==> src/rtl/wb_pkg.sv <==
// rtl/wb_pkg.sv - shared types and widths for the RV64 writeback stage
package wb_pkg;

    localparam int XLEN = 64;

    typedef enum logic [1:0] {
        LD_B = 2'd0,
        LD_H = 2'd1,
        LD_W = 2'd2,
        LD_D = 2'd3
    } ld_size_t;

    // One buffered result; data is already aligned/extended when stored
    typedef struct packed {
        logic            we;
        logic [4:0]      rd_addr;
        logic [XLEN-1:0] data;
        logic [XLEN-1:0] pc;
    } wb_entry_t;

endpackage

==> src/rtl/ld_align.sv <==
// rtl/ld_align.sv - combinational load-data byte-lane shift and sign/zero extension
module ld_align
    import wb_pkg::*;
(
    input  logic            is_load,
    input  ld_size_t        size,
    input  logic            is_unsigned,
    input  logic [2:0]      offset,
    input  logic [XLEN-1:0] data,
    output logic [XLEN-1:0] result
);

    logic [XLEN-1:0] shifted;

    // Move the addressed byte lane to bit 0, then extend to the access width;
    // misaligned offsets simply shift whatever bytes remain, no trap
    always_comb begin
        shifted = data >> {offset, 3'b000};
        result  = data;
        if (is_load) begin
            case (size)
                LD_B: result = is_unsigned ? {56'b0, shifted[7:0]}
                                           : {{56{shifted[7]}}, shifted[7:0]};
                LD_H: result = is_unsigned ? {48'b0, shifted[15:0]}
                                           : {{48{shifted[15]}}, shifted[15:0]};
                LD_W: result = is_unsigned ? {32'b0, shifted[31:0]}
                                           : {{32{shifted[31]}}, shifted[31:0]};
                LD_D: result = shifted;
            endcase
        end
    end

endmodule

==> src/rtl/wb_stage.sv <==
// rtl/wb_stage.sv - writeback stage with skid FIFO and retire counter; WB_BYPASS_EN adds operand forwarding ports
module wb_stage
    import wb_pkg::*;
#(
    parameter int DEPTH = 2
) (
    input  logic            clk,
    input  logic            rst,
    input  logic            in_valid,
    output logic            in_ready,
    input  logic            in_we,
    input  logic [4:0]      in_rd_addr,
    input  logic            in_is_load,
    input  logic [1:0]      in_ld_size,
    input  logic            in_ld_unsigned,
    input  logic [2:0]      in_ld_offset,
    input  logic [XLEN-1:0] in_data,
    input  logic [XLEN-1:0] in_pc,
    input  logic            wb_hold,
    input  logic            flush,
`ifdef WB_BYPASS_EN
    input  logic [4:0]      byp_rs1addr,
    input  logic [4:0]      byp_rs2addr,
    output logic            byp_rs1_hit,
    output logic            byp_rs2_hit,
    output logic [XLEN-1:0] byp_rs1_data,
    output logic [XLEN-1:0] byp_rs2_data,
`endif
    output logic            wb_valid,
    output logic            RFwe,
    output logic [4:0]      rdaddr,
    output logic [XLEN-1:0] rd,
    output logic [XLEN-1:0] retire_pc,
    output logic [XLEN-1:0] instret
);

    localparam int PW    = $clog2(DEPTH);
    localparam int CNT_W = PW + 1;
    localparam logic [CNT_W-1:0] CNT_FULL = CNT_W'(DEPTH);

    wb_entry_t       mem [DEPTH];
    logic [PW-1:0]   rd_ptr;
    logic [PW-1:0]   wr_ptr;
    logic [CNT_W-1:0] count;

    logic [XLEN-1:0] aligned;
    wb_entry_t       in_entry;
    wb_entry_t       out_src;
    logic            fifo_empty;
    logic            accept;
    logic            pop;
    logic            push;
    logic            direct;

    ld_align u_ld_align (
        .is_load     (in_is_load),
        .size        (ld_size_t'(in_ld_size)),
        .is_unsigned (in_ld_unsigned),
        .offset      (in_ld_offset),
        .data        (in_data),
        .result      (aligned)
    );

    // Handshake decode: an empty FIFO with no stall lets the new result skip the buffer
    always_comb begin
        in_entry   = '{we: in_we, rd_addr: in_rd_addr, data: aligned, pc: in_pc};
        fifo_empty = (count == '0);
        in_ready   = (count != CNT_FULL);
        accept     = in_valid && in_ready && !flush;
        pop        = !wb_hold && !fifo_empty;
        direct     = accept && !wb_hold && fifo_empty;
        push       = accept && !direct;
        out_src    = pop ? mem[rd_ptr] : in_entry;
    end

    // FIFO storage; contents are only meaningful between rd_ptr and wr_ptr
    always_ff @(posedge clk) begin
        if (push) begin
            mem[wr_ptr] <= in_entry;
        end
    end

    // FIFO pointers and occupancy
    always_ff @(posedge clk) begin
        if (rst || flush) begin
            rd_ptr <= '0;
            wr_ptr <= '0;
            count  <= '0;
        end else begin
            if (push) begin
                wr_ptr <= wr_ptr + 1'b1;
            end
            if (pop) begin
                rd_ptr <= rd_ptr + 1'b1;
            end
            case ({push, pop})
                2'b10:   count <= count + 1'b1;
                2'b01:   count <= count - 1'b1;
                default: count <= count;
            endcase
        end
    end

    // Registered regfile write port and retire counter
    always_ff @(posedge clk) begin
        if (rst) begin
            wb_valid  <= 1'b0;
            RFwe      <= 1'b0;
            rdaddr    <= '0;
            rd        <= '0;
            retire_pc <= '0;
            instret   <= '0;
        end else begin
            instret <= instret + {{(XLEN-1){1'b0}}, wb_valid};
            if (flush || wb_hold || !(pop || direct)) begin
                wb_valid <= 1'b0;
                RFwe     <= 1'b0;
            end else begin
                wb_valid  <= 1'b1;
                RFwe      <= out_src.we && (out_src.rd_addr != 5'd0);
                rdaddr    <= out_src.rd_addr;
                rd        <= out_src.data;
                retire_pc <= out_src.pc;
            end
        end
    end

`ifdef WB_BYPASS_EN
    // Youngest pending write to addr: output register is oldest, FIFO tail is youngest
    function automatic logic [XLEN:0] byp_lookup(input logic [4:0] addr);
        logic [XLEN:0] res;
        logic [PW-1:0] idx;
        res = '0;
        if (addr != 5'd0) begin
            if (wb_valid && RFwe && rdaddr == addr) begin
                res = {1'b1, rd};
            end
            for (int i = 0; i < DEPTH; i++) begin
                idx = rd_ptr + PW'(i);
                if (CNT_W'(i) < count && mem[idx].we && mem[idx].rd_addr == addr) begin
                    res = {1'b1, mem[idx].data};
                end
            end
        end
        return res;
    endfunction

    // Operand forwarding from results not yet written to the regfile
    always_comb begin
        {byp_rs1_hit, byp_rs1_data} = byp_lookup(byp_rs1addr);
        {byp_rs2_hit, byp_rs2_data} = byp_lookup(byp_rs2addr);
    end
`endif

endmodule
==> config.mk <==
export PLATFORM = ihp-sg13g2
export DESIGN_NAME = wb_stage
export DESIGN_NICKNAME = d
export VERILOG_FILES = /design/src/rtl/wb_pkg.sv /design/src/rtl/ld_align.sv /design/src/rtl/wb_stage.sv
export SDC_FILE = /design/constraint.sdc
export NUM_CORES = 1
export LEC_CHECK = 0
export BUFFER_PORTS_ARGS = -buffer_cell sg13g2_buf_2
export CORE_MARGIN = 22
export CORE_UTILIZATION = 34
export CTS_CLUSTER_SIZE = 5
export DETAILED_ROUTE_END_ITERATION = 12
export PLACE_DENSITY = 0.6
export SLEW_MARGIN = 20
export SYNTH_ARGS = -nofsm -noshare
export SYNTH_HDL_FRONTEND = slang
export SYNTH_SLANG_ARGS = --single-unit
export TNS_END_PERCENT = 100
==> constraint.sdc <==
create_clock -name clk -period 1.97 [get_ports clk]
set_input_delay 0.197 -clock clk [delete_from_list [all_inputs] [get_ports clk]]
set_output_delay 0.197 -clock clk [all_outputs]
set_load 0.01 [all_outputs]
### Word-level counts from Yosys, hierarchy flattened

Memory sizes are Yosys's and may differ from the RTL's. A register that Yosys moved wholly into a read port is not among the register bits.
Cells that the tools add are included.
Widths: inputs -> output; s select.

* register bits after elaboration: 203
* latch bits: 0
* bits in writable memories: 268
* memory bits (read-only): 0
* input bits: 146
* output and inout port bits: 200
* word-level logic and storage cells: 55
* memories kept: 1

Memory list
* mem: depth 2, width 134, read ports 1, clocked after Yosys merged registers in 1, write ports 1, RTL line wb_stage.sv:41 `wb_entry_t mem [DEPTH];`

* add/subtract/negate cells: 5
* $mul: 0
* div/mod/pow operators: 0
* magnitude comparators: 0
* equality and inequality tests: 6
* shift-type cells: 1
* multiplexer cells: 12
* bitwise operators: 0
* reduce and logical (&&, ||, !) cells: 21

Operator list (number)
* $mux 64: 4
* $pmux 64 s4: 1
* $mux 134: 1
* $add 64x1->64: 1
* $shr 64x6->64: 1
* $logic_and 1x1->1: 7
* $eq 2x2->1 const B: 3
* $logic_not 1->1: 5
* $mux 1: 5
* $reduce_bool 5->1: 1
* $eq 2x1->1 const B: 2
* $logic_not 2->1: 2
* $logic_or 1x1->1: 4
* $pmux 2 s2: 1
* $add 1x1->1 const B: 2
* $add 2x1->2 const B: 1
* $ne 2x2->1 const B: 1
* $reduce_bool 2->1: 1
* $reduce_or 2->1: 1
* $sub 2x1->2 const B: 1

### Longest topological paths before layout

Gate-level depths: netlist (run 1).

* depth after elaboration: 9
* mapped depth: 11

### Modules after synthesis

Synthesis (run 1) repeated with hierarchy kept, for this count alone.

* cell total of the unflattened synthesis: 2267
* area total of the unflattened synthesis: 44991.3 um^2

By module, submodules not included
* wb_stage: instances 1, cells each 1871, area an instance 40508.3 um^2, seq. area each 23122.7 um^2
* ld_align: instances 1, cells each 396, area an instance 4483.0 um^2, seq. area each 0.0 um^2

### Worst setup path after synthesis (run 1)

OpenSTA, ideal clock, no wires.

* path kind: reg2reg
* start point: register instret[1]
* end point: register instret[63]
* arrival time: 1500 ps
* data required time: 1852 ps
* path slack: 352 ps
* stages on the path, launching flop included: 10
* path buffers: 3
* cells stage by stage: dfrbpq_1 > buf_8 > nand4_1 > nor4_2 > buf_8 > nand4_1 > buf_4 > nor4_2 > nand4_1 > mux2_1

* longest elaborated chain between the ends: 1

Ends and longest elaborated chain
* start: declaration: RTL line wb_stage.sv:34 `output logic [XLEN-1:0] instret`
* start signal: assignment: RTL line wb_stage.sv:114 `instret <= instret + {{(XLEN-1){1'b0}}, wb_valid};`
* $add 64x1->64: RTL line wb_stage.sv:114

No other way between the ends.
A chain may end at the register's enable or synchronous reset.

### Final worst setup path (run 1)

* start point: register instret[3]
* end point: register instret[54]

Same word-level chain as after synthesis.

==> impl_metrics.toml, run 1 <==
[final_layout]
final_cells = 3840
drive_above_1_share_pct = 13.7
regArea_um2 = 23100
multiInputGateArea_um2 = 20400
fin_area_um2 = 59600
final_nets = 3986
antenna_cells = 0
nFillCells = 8141
area_growth_pct = 28.4

[timing]
slew_headroom_pct = 83.1
finalCritPeriodShare_pct = 87.9
setup_viol = 0
fmax_ghz = 0.577
drv_slew = 0
fin_skew_ns = 0.0141
final-hold-violation-count = 0
holdWs_ns = 0.0907
worstMarginPinSlew_ns = 0.424
fin_crit_ns = 1.73
rsz0062_at_grt = "no"
drv_fanout = 1
fin_setup_tns_ns = 0

[floorplanning]
fp.dieH_um = 413
ios = 346
die_area_um2 = 171000
tap_cells = 0
row_count = 97
core_area_um2 = 135000
initial_core_util_pct = 34.3
die_w_um = 413

[global_route]
grt_pass1_vias = 22645
grt_pass1_wl_um = 167000
antenna_found_initial = 0
overflow = 0
track_usage_pct = 8.53
grt_max_degree = 17

[critical_path]
critPathMaxStageDelay_ns = 0.27
crit_end = "instret[54]$_SDFF_PP0_"
cp_num_cells = 7
path_common_cell = "nand4_1"
r2r-end = "instret[54]$_SDFF_PP0_"
reg2regPathDepth = 7
crit_family = "simple AND/OR/NAND/NOR gates"
path_buf_inv = 1
cp_slowest_cell = "nand4_1"
cp-startpoint = "instret[3]$_SDFF_PP0_"
critPathKind = "flip-flop to flip-flop"
crit_arrival_ns = 1.96
critPathLaunchType = "flip-flop"
r2r_start = "instret[3]$_SDFF_PP0_"
worstPathMaxFanout = 8
rrSetupSlack_ns = 0.24
worstPathRequired_ns = 2.19
end_kind = "flip-flop"
crit_path_cell_trace = "nand4_1 > nor4_2 > nand4_1 > buf_1 > nor2_1 > nand3_1 > mux2_1"

[pwr]
p_per_area_nw_per_um2 = 499
vdd_ir_drop_max_uv = 13000
power.leakage_uw = 5.11

[route]
antenna_left = 0
routedWlPerCell_um = 29.6
drcViolationCount = 0
drtIter0Drc = 1071
wl_um = 114000
drtPass1Iterations = 5
routed-via-count = 21899
via_per_inst = 5.70

[logic_synthesis]
synth_area_um2 = 46400
synth_comb_area_leader = "simple AND/OR/NAND/NOR gates"
ys_warn_count = 1
synth_xor_xnor_area_share_pct = 1.66
yosysSeqAreaShare_pct = 49.9
synth.ff_latch_count = 472
synth_simple_gate_area_share_pct = 17.4
netlist_top_cells_area = "dfrbpq_1, mux2_1, o21ai_1"
ys_types = 33
synth.mux.area_fraction_pct = 11.0
synth_compound_area_share_pct = 13.9
syn_avg_cell_area_um2 = 16.6
synth_cells = 2801
synth_top_cell_area_share_pct = 49.9
yosysTopAreaCell = "dfrbpq_1"

[clocking]
clk_pin_slew_worst_paths_ns = 0.02
cts.path.max_buffers = 3
clock_sinks = 472
htreeDepth = 4
postCtsSetupRepairBufs = 0
clock_latency_ns = 0.35
cts_buffers = 112
tritoncts = "done"
root_buffer = "buf_16"

[placement]
dpl_cell_area_um2 = 53300
portBuffers = 345
gp_congestion = 0.572
dp_hpwl_um = 90400
dp.cells = 3657

[run]
maxCapViolCount = 0

[run_status]
violations = "max-fanout violations"
outcome = "complete, but fails checks"

[hold_path]
hold_class = "primary input to flip-flop"
==> flip-flops by register name, indices dropped and copies added, names as in the netlist, named ones only <==
signal and flops:
rdaddr 5, mem 268, rd 64, count 2, wr_ptr 1, RFwe 1, retire_pc 64, wb_valid 1
instret 64, rd_ptr 1
==> how the worst min path moves through the flow <==
stage	slack, ns	end	depth (start not counted)	start
after floorplan	0.26	mem[1][102]$_DFFE_PP_	2	mem[1][102]$_DFFE_PP_
after CTS	0.002	mem[1][59]$_DFFE_PP_	2	in_pc[59]
after detailed placement	0.27	mem[0][108]$_DFFE_PP_	2	mem[0][108]$_DFFE_PP_
after global placement	0.27	mem[0][68]$_DFFE_PP_	2	mem[0][68]$_DFFE_PP_
after global routing	0.008	mem[0][3]$_DFFE_PP_	2	in_pc[3]
final	0.09	mem[0][3]$_DFFE_PP_	2	in_pc[3]
==> cells in the mapped netlist <==
| library cell | count |
|---|---|
| or3_1 | 4 |
| nand2_1 | 416 |
| nor3_1 | 85 |
| nand3b_1 | 8 |
| inv_1 | 50 |
| nor4_1 | 35 |
| mux2_1 | 219 |
| a22oi_1 | 24 |
| a21o_1 | 23 |
| xnor2_1 | 36 |
| nor4_2 | 3 |
| tiehi | 1 |
| buf_1 | 272 |
| xor2_1 | 17 |
| and3_1 | 8 |
| buf_4 | 7 |
| nand3_1 | 32 |
| or2_1 | 35 |
| o21ai_1 | 353 |
| mux4_1 | 29 |
| dfrbpq_1 | 472 |
| nand2b_1 | 17 |
| buf_2 | 37 |
| or4_1 | 1 |
| nand4_1 | 17 |
| a221oi_1 | 28 |
| buf_8 | 8 |
| nor3_2 | 1 |
| nor2b_1 | 120 |
| and4_1 | 4 |
| nor2_1 | 135 |
| and2_1 | 51 |
| a21oi_1 | 253 |
==> layout by cell type (no fill, tap or decap), drive strengths merged <==
cell	synthesis	final
a21o	23	23
a21oi	253	253
a221oi	28	28
a22oi	24	24
and2	51	51
and3	8	8
and4	4	4
buf	324	823
dfrbpq	472	472
dlygate4sd3	0	69
inv	50	50
mux2	219	219
mux4	29	29
nand2	416	416
nand2b	17	17
nand3	32	32
nand3b	8	8
nand4	17	17
nor2	135	135
nor2b	120	120
nor3	86	86
nor4	38	38
o21ai	353	353
or2	35	35
or3	4	4
or4	1	1
tiehi	1	472
xnor2	36	36
xor2	17	17
==> cells by family after synthesis <==
logic type             count (synthesis)
AO/OA/AOI/OAI                        681
XOR/XNOR                              53
buffers and inverters                374
flip-flops                           472
multiplexers                         248
other                                  1
AND/OR/NAND/NOR                      972
==> layout make-up <==
type,instances,share of cell area (%)
inverter,50,0.457
tie,472,5.75
sequential,472,38.8
clock buffer,114,8.65
timing repair buffer,778,12.1
multi-input combinational,1954,34.2
==> where the power goes <==
group / switching, uW / total [uW] / internal, uW
logic: 1380 / 2700 / 1320
clock network: 3590 / 11900 / 8340
registers: 392 / 15100 / 14700
==> metal layers <==
metal	vias to the layer above	GRT usage [%]	wire length, um
Metal1	11582	-	-
Metal2	9986	19.9	58100
Metal3	325	14.6	53200
Metal5	-	0	28
Metal4	6	0.0590	2350
==> stage by stage <==
stage | utilization [%] | setup slack (ns) | power, uW
detailed placement | 39.4 | 0.113 | 17800
global placement | 39.4 | 0.169 | 17700
floorplan | - | 0.352 | 16900
global route | 44.0 | 0.0128 | 30600
finish | 44.0 | 0.237 | 29700
CTS | 43.8 | 0.200 | 29800
==> timing repair <==
| item | CTS | global route |
|---|---|---|
| hold endpoints to repair | 96 | 27 |
| gates resized for setup | 0 | 1 |
| endpoints found under the setup margin | 0 | 1 |
| hold buffers | 52 | 17 |
No activity file was read; power rests on OpenSTA's default activity.
==> run 2, diff against run 1 <==
--- a/config.mk
+++ b/config.mk
@@ -10,7 +10,6 @@
 export CORE_UTILIZATION = 34
 export CTS_CLUSTER_SIZE = 5
 export DETAILED_ROUTE_END_ITERATION = 12
-export PLACE_DENSITY = 0.6
 export SLEW_MARGIN = 20
 export SYNTH_ARGS = -nofsm -noshare
 export SYNTH_HDL_FRONTEND = slang
==> run 2 against run 1 <==
Compared with the run above:
- critical endpoint is now instret[63]$_SDFF_PP0_
- clock skew rose by 0.028 ns
- the flow still finishes with violations (max-fanout violations)
- fmax is 0.89% higher
- sequential cell count did not move
- register-to-register slack improved by 0.02 ns
==> impl_metrics.toml, run 2 (synthesized netlist as in run 1, its figures left out) <==
[clocking]
clock_latency_ns = 0.36
cts.path.max_buffers = 3
clk_pin_slew_worst_paths_ns = 0.02
root_buffer = "buf_16"
cts_resized = 0
htreeDepth = 4
clock_sinks = 472
tritoncts = "done"
cts_buffers = 112

[route]
drtPass1Iterations = 5
routedWlPerCell_um = 29.7
via_per_inst = 5.75
drtIter0Drc = 1059
wl_um = 114000
routed-via-count = 22018
drcViolationCount = 0
antenna_left = 0

[placement]
dp_slack_ns = 0.0934
gp_congestion = 0.585
portBuffers = 345
dp_hpwl_um = 89600
dp.cells = 3647

[critical_path]
path_buf_inv = 1
crit_family = "simple AND/OR/NAND/NOR gates"
worstPathRequired_ns = 2.19
cp-startpoint = "instret[4]$_SDFF_PP0_"
path_common_cell = "nand4_1"
end_kind = "flip-flop"
crit_arrival_ns = 1.94
cp_slowest_cell = "nor4_2"
critPathLaunchType = "flip-flop"
r2r_start = "instret[4]$_SDFF_PP0_"
worstPathMaxFanout = 6
critPathKind = "flip-flop to flip-flop"
critPathMaxStageDelay_ns = 0.28
crit_path_cell_trace = "nand4_1 > nor4_2 > nand4_1 > buf_1 > nor4_2 > nand4_1 > mux2_1"

[final_layout]
post-route-util_pct = 43.9
antenna_cells = 0
largest-register = "mem"
final_nets = 3975
final_cell_mix = "dfrbpq_1, tiehi, nand2_1"
largest_reg_flops = 268
drive_above_1_share_pct = 13.7
area_growth_pct = 28.2
final_cells = 3829

[global_route]
grt_pass1_wl_um = 167000
overflow = 0
track_usage_pct = 8.48
grt_use_metal4_pct = 0.211
grt_max_degree = 17
antenna_found_initial = 0
metal3_usage_pct = 14.4
gr-max-usage-layer = "Metal2"
use_metal2_pct = 19.7
grt_pass1_vias = 22730

[pwr]
p_per_area_nw_per_um2 = 499
power.leakage_uw = 5.14
vdd_ir_drop_max_uv = 14000

[timing]
holdWs_ns = 0.0961
fin_ws_ns = 0.253
setup_viol = 0
final-hold-violation-count = 0
fmax_ghz = 0.582
slew_headroom_pct = 77.9
worstMarginPinSlew_ns = 0.555
fin_skew_ns = 0.0421
rsz0062_at_grt = "no"
fin_setup_tns_ns = 0
finalCritPeriodShare_pct = 87.2
drv_fanout = 1
fin_crit_ns = 1.72
drv_slew = 0

[run]
maxCapViolCount = 0

[floorplanning]
die_w_um = 413
die_area_um2 = 171000
tap_cells = 0
core_area_um2 = 135000
initial_core_util_pct = 34.3
row_count = 97
fp.dieH_um = 413
ios = 346

[hold_path]
hold_class = "primary input to flip-flop"
worstHoldStart = "in_pc[63]"

[run_status]
outcome = "complete, but fails checks"
violations = "max-fanout violations"
## run 2: per-stage QoR
step / instance area (um2) / total power [uW]
finish: 59400 / 29700
global route: 59400 / 30600
CTS: 59300 / 29800
detailed placement: 53200 / 17700
global placement: 53200 / 17700
floorplan: 49800 / 16900
## run 2: power breakdown
part           switching [uW]  internal, uW
logic                    1400          1320
clock network            3530          8340
registers                 388         14700
total                    5320         24300
## run 2: worst reg2reg max path, stage delays in order, from the launching register on
cell	delay (ns)
dfrbpq_1	0.24
nand4_1	0.21
nor4_2	0.23
nand4_1	0.16
buf_1	0.13
nor4_2	0.29
nand4_1	0.19
mux2_1	0.16
## run 2: path summary, 6_finish.rpt
kind	endpoint	slack, ns	cells after the start
max	instret[63]$_SDFF_PP0_	0.25	7
min	mem[1][63]$_DFFE_PP_	0.1	2
max reg2reg	instret[63]$_SDFF_PP0_	0.25	7
min reg2reg	mem[0][68]$_DFFE_PP_	0.28	2
## run 2: cell type report
type	instances	area, um2
clock buffers	114	5150
fillers	8016	75900
inverters	50	272
multi-input cells	1954	20400
flip-flops and latches	472	23100
tie cells	472	3430
repair buffers	767	7110
## run 2: per-layer routing
metal,wire (um),up-vias
Metal1,-,11550
Metal2,56700,9946
Metal3,52900,498
Metal4,3700,24
Metal5,266,-
## run 2: repair_timing
| action | CTS | global route |
|---|---|---|
| setup endpoints to repair | 0 | 3 |
| hold endpoints to repair | 99 | 17 |
| setup buffers | 0 | 1 |
| hold buffers | 56 | 11 |
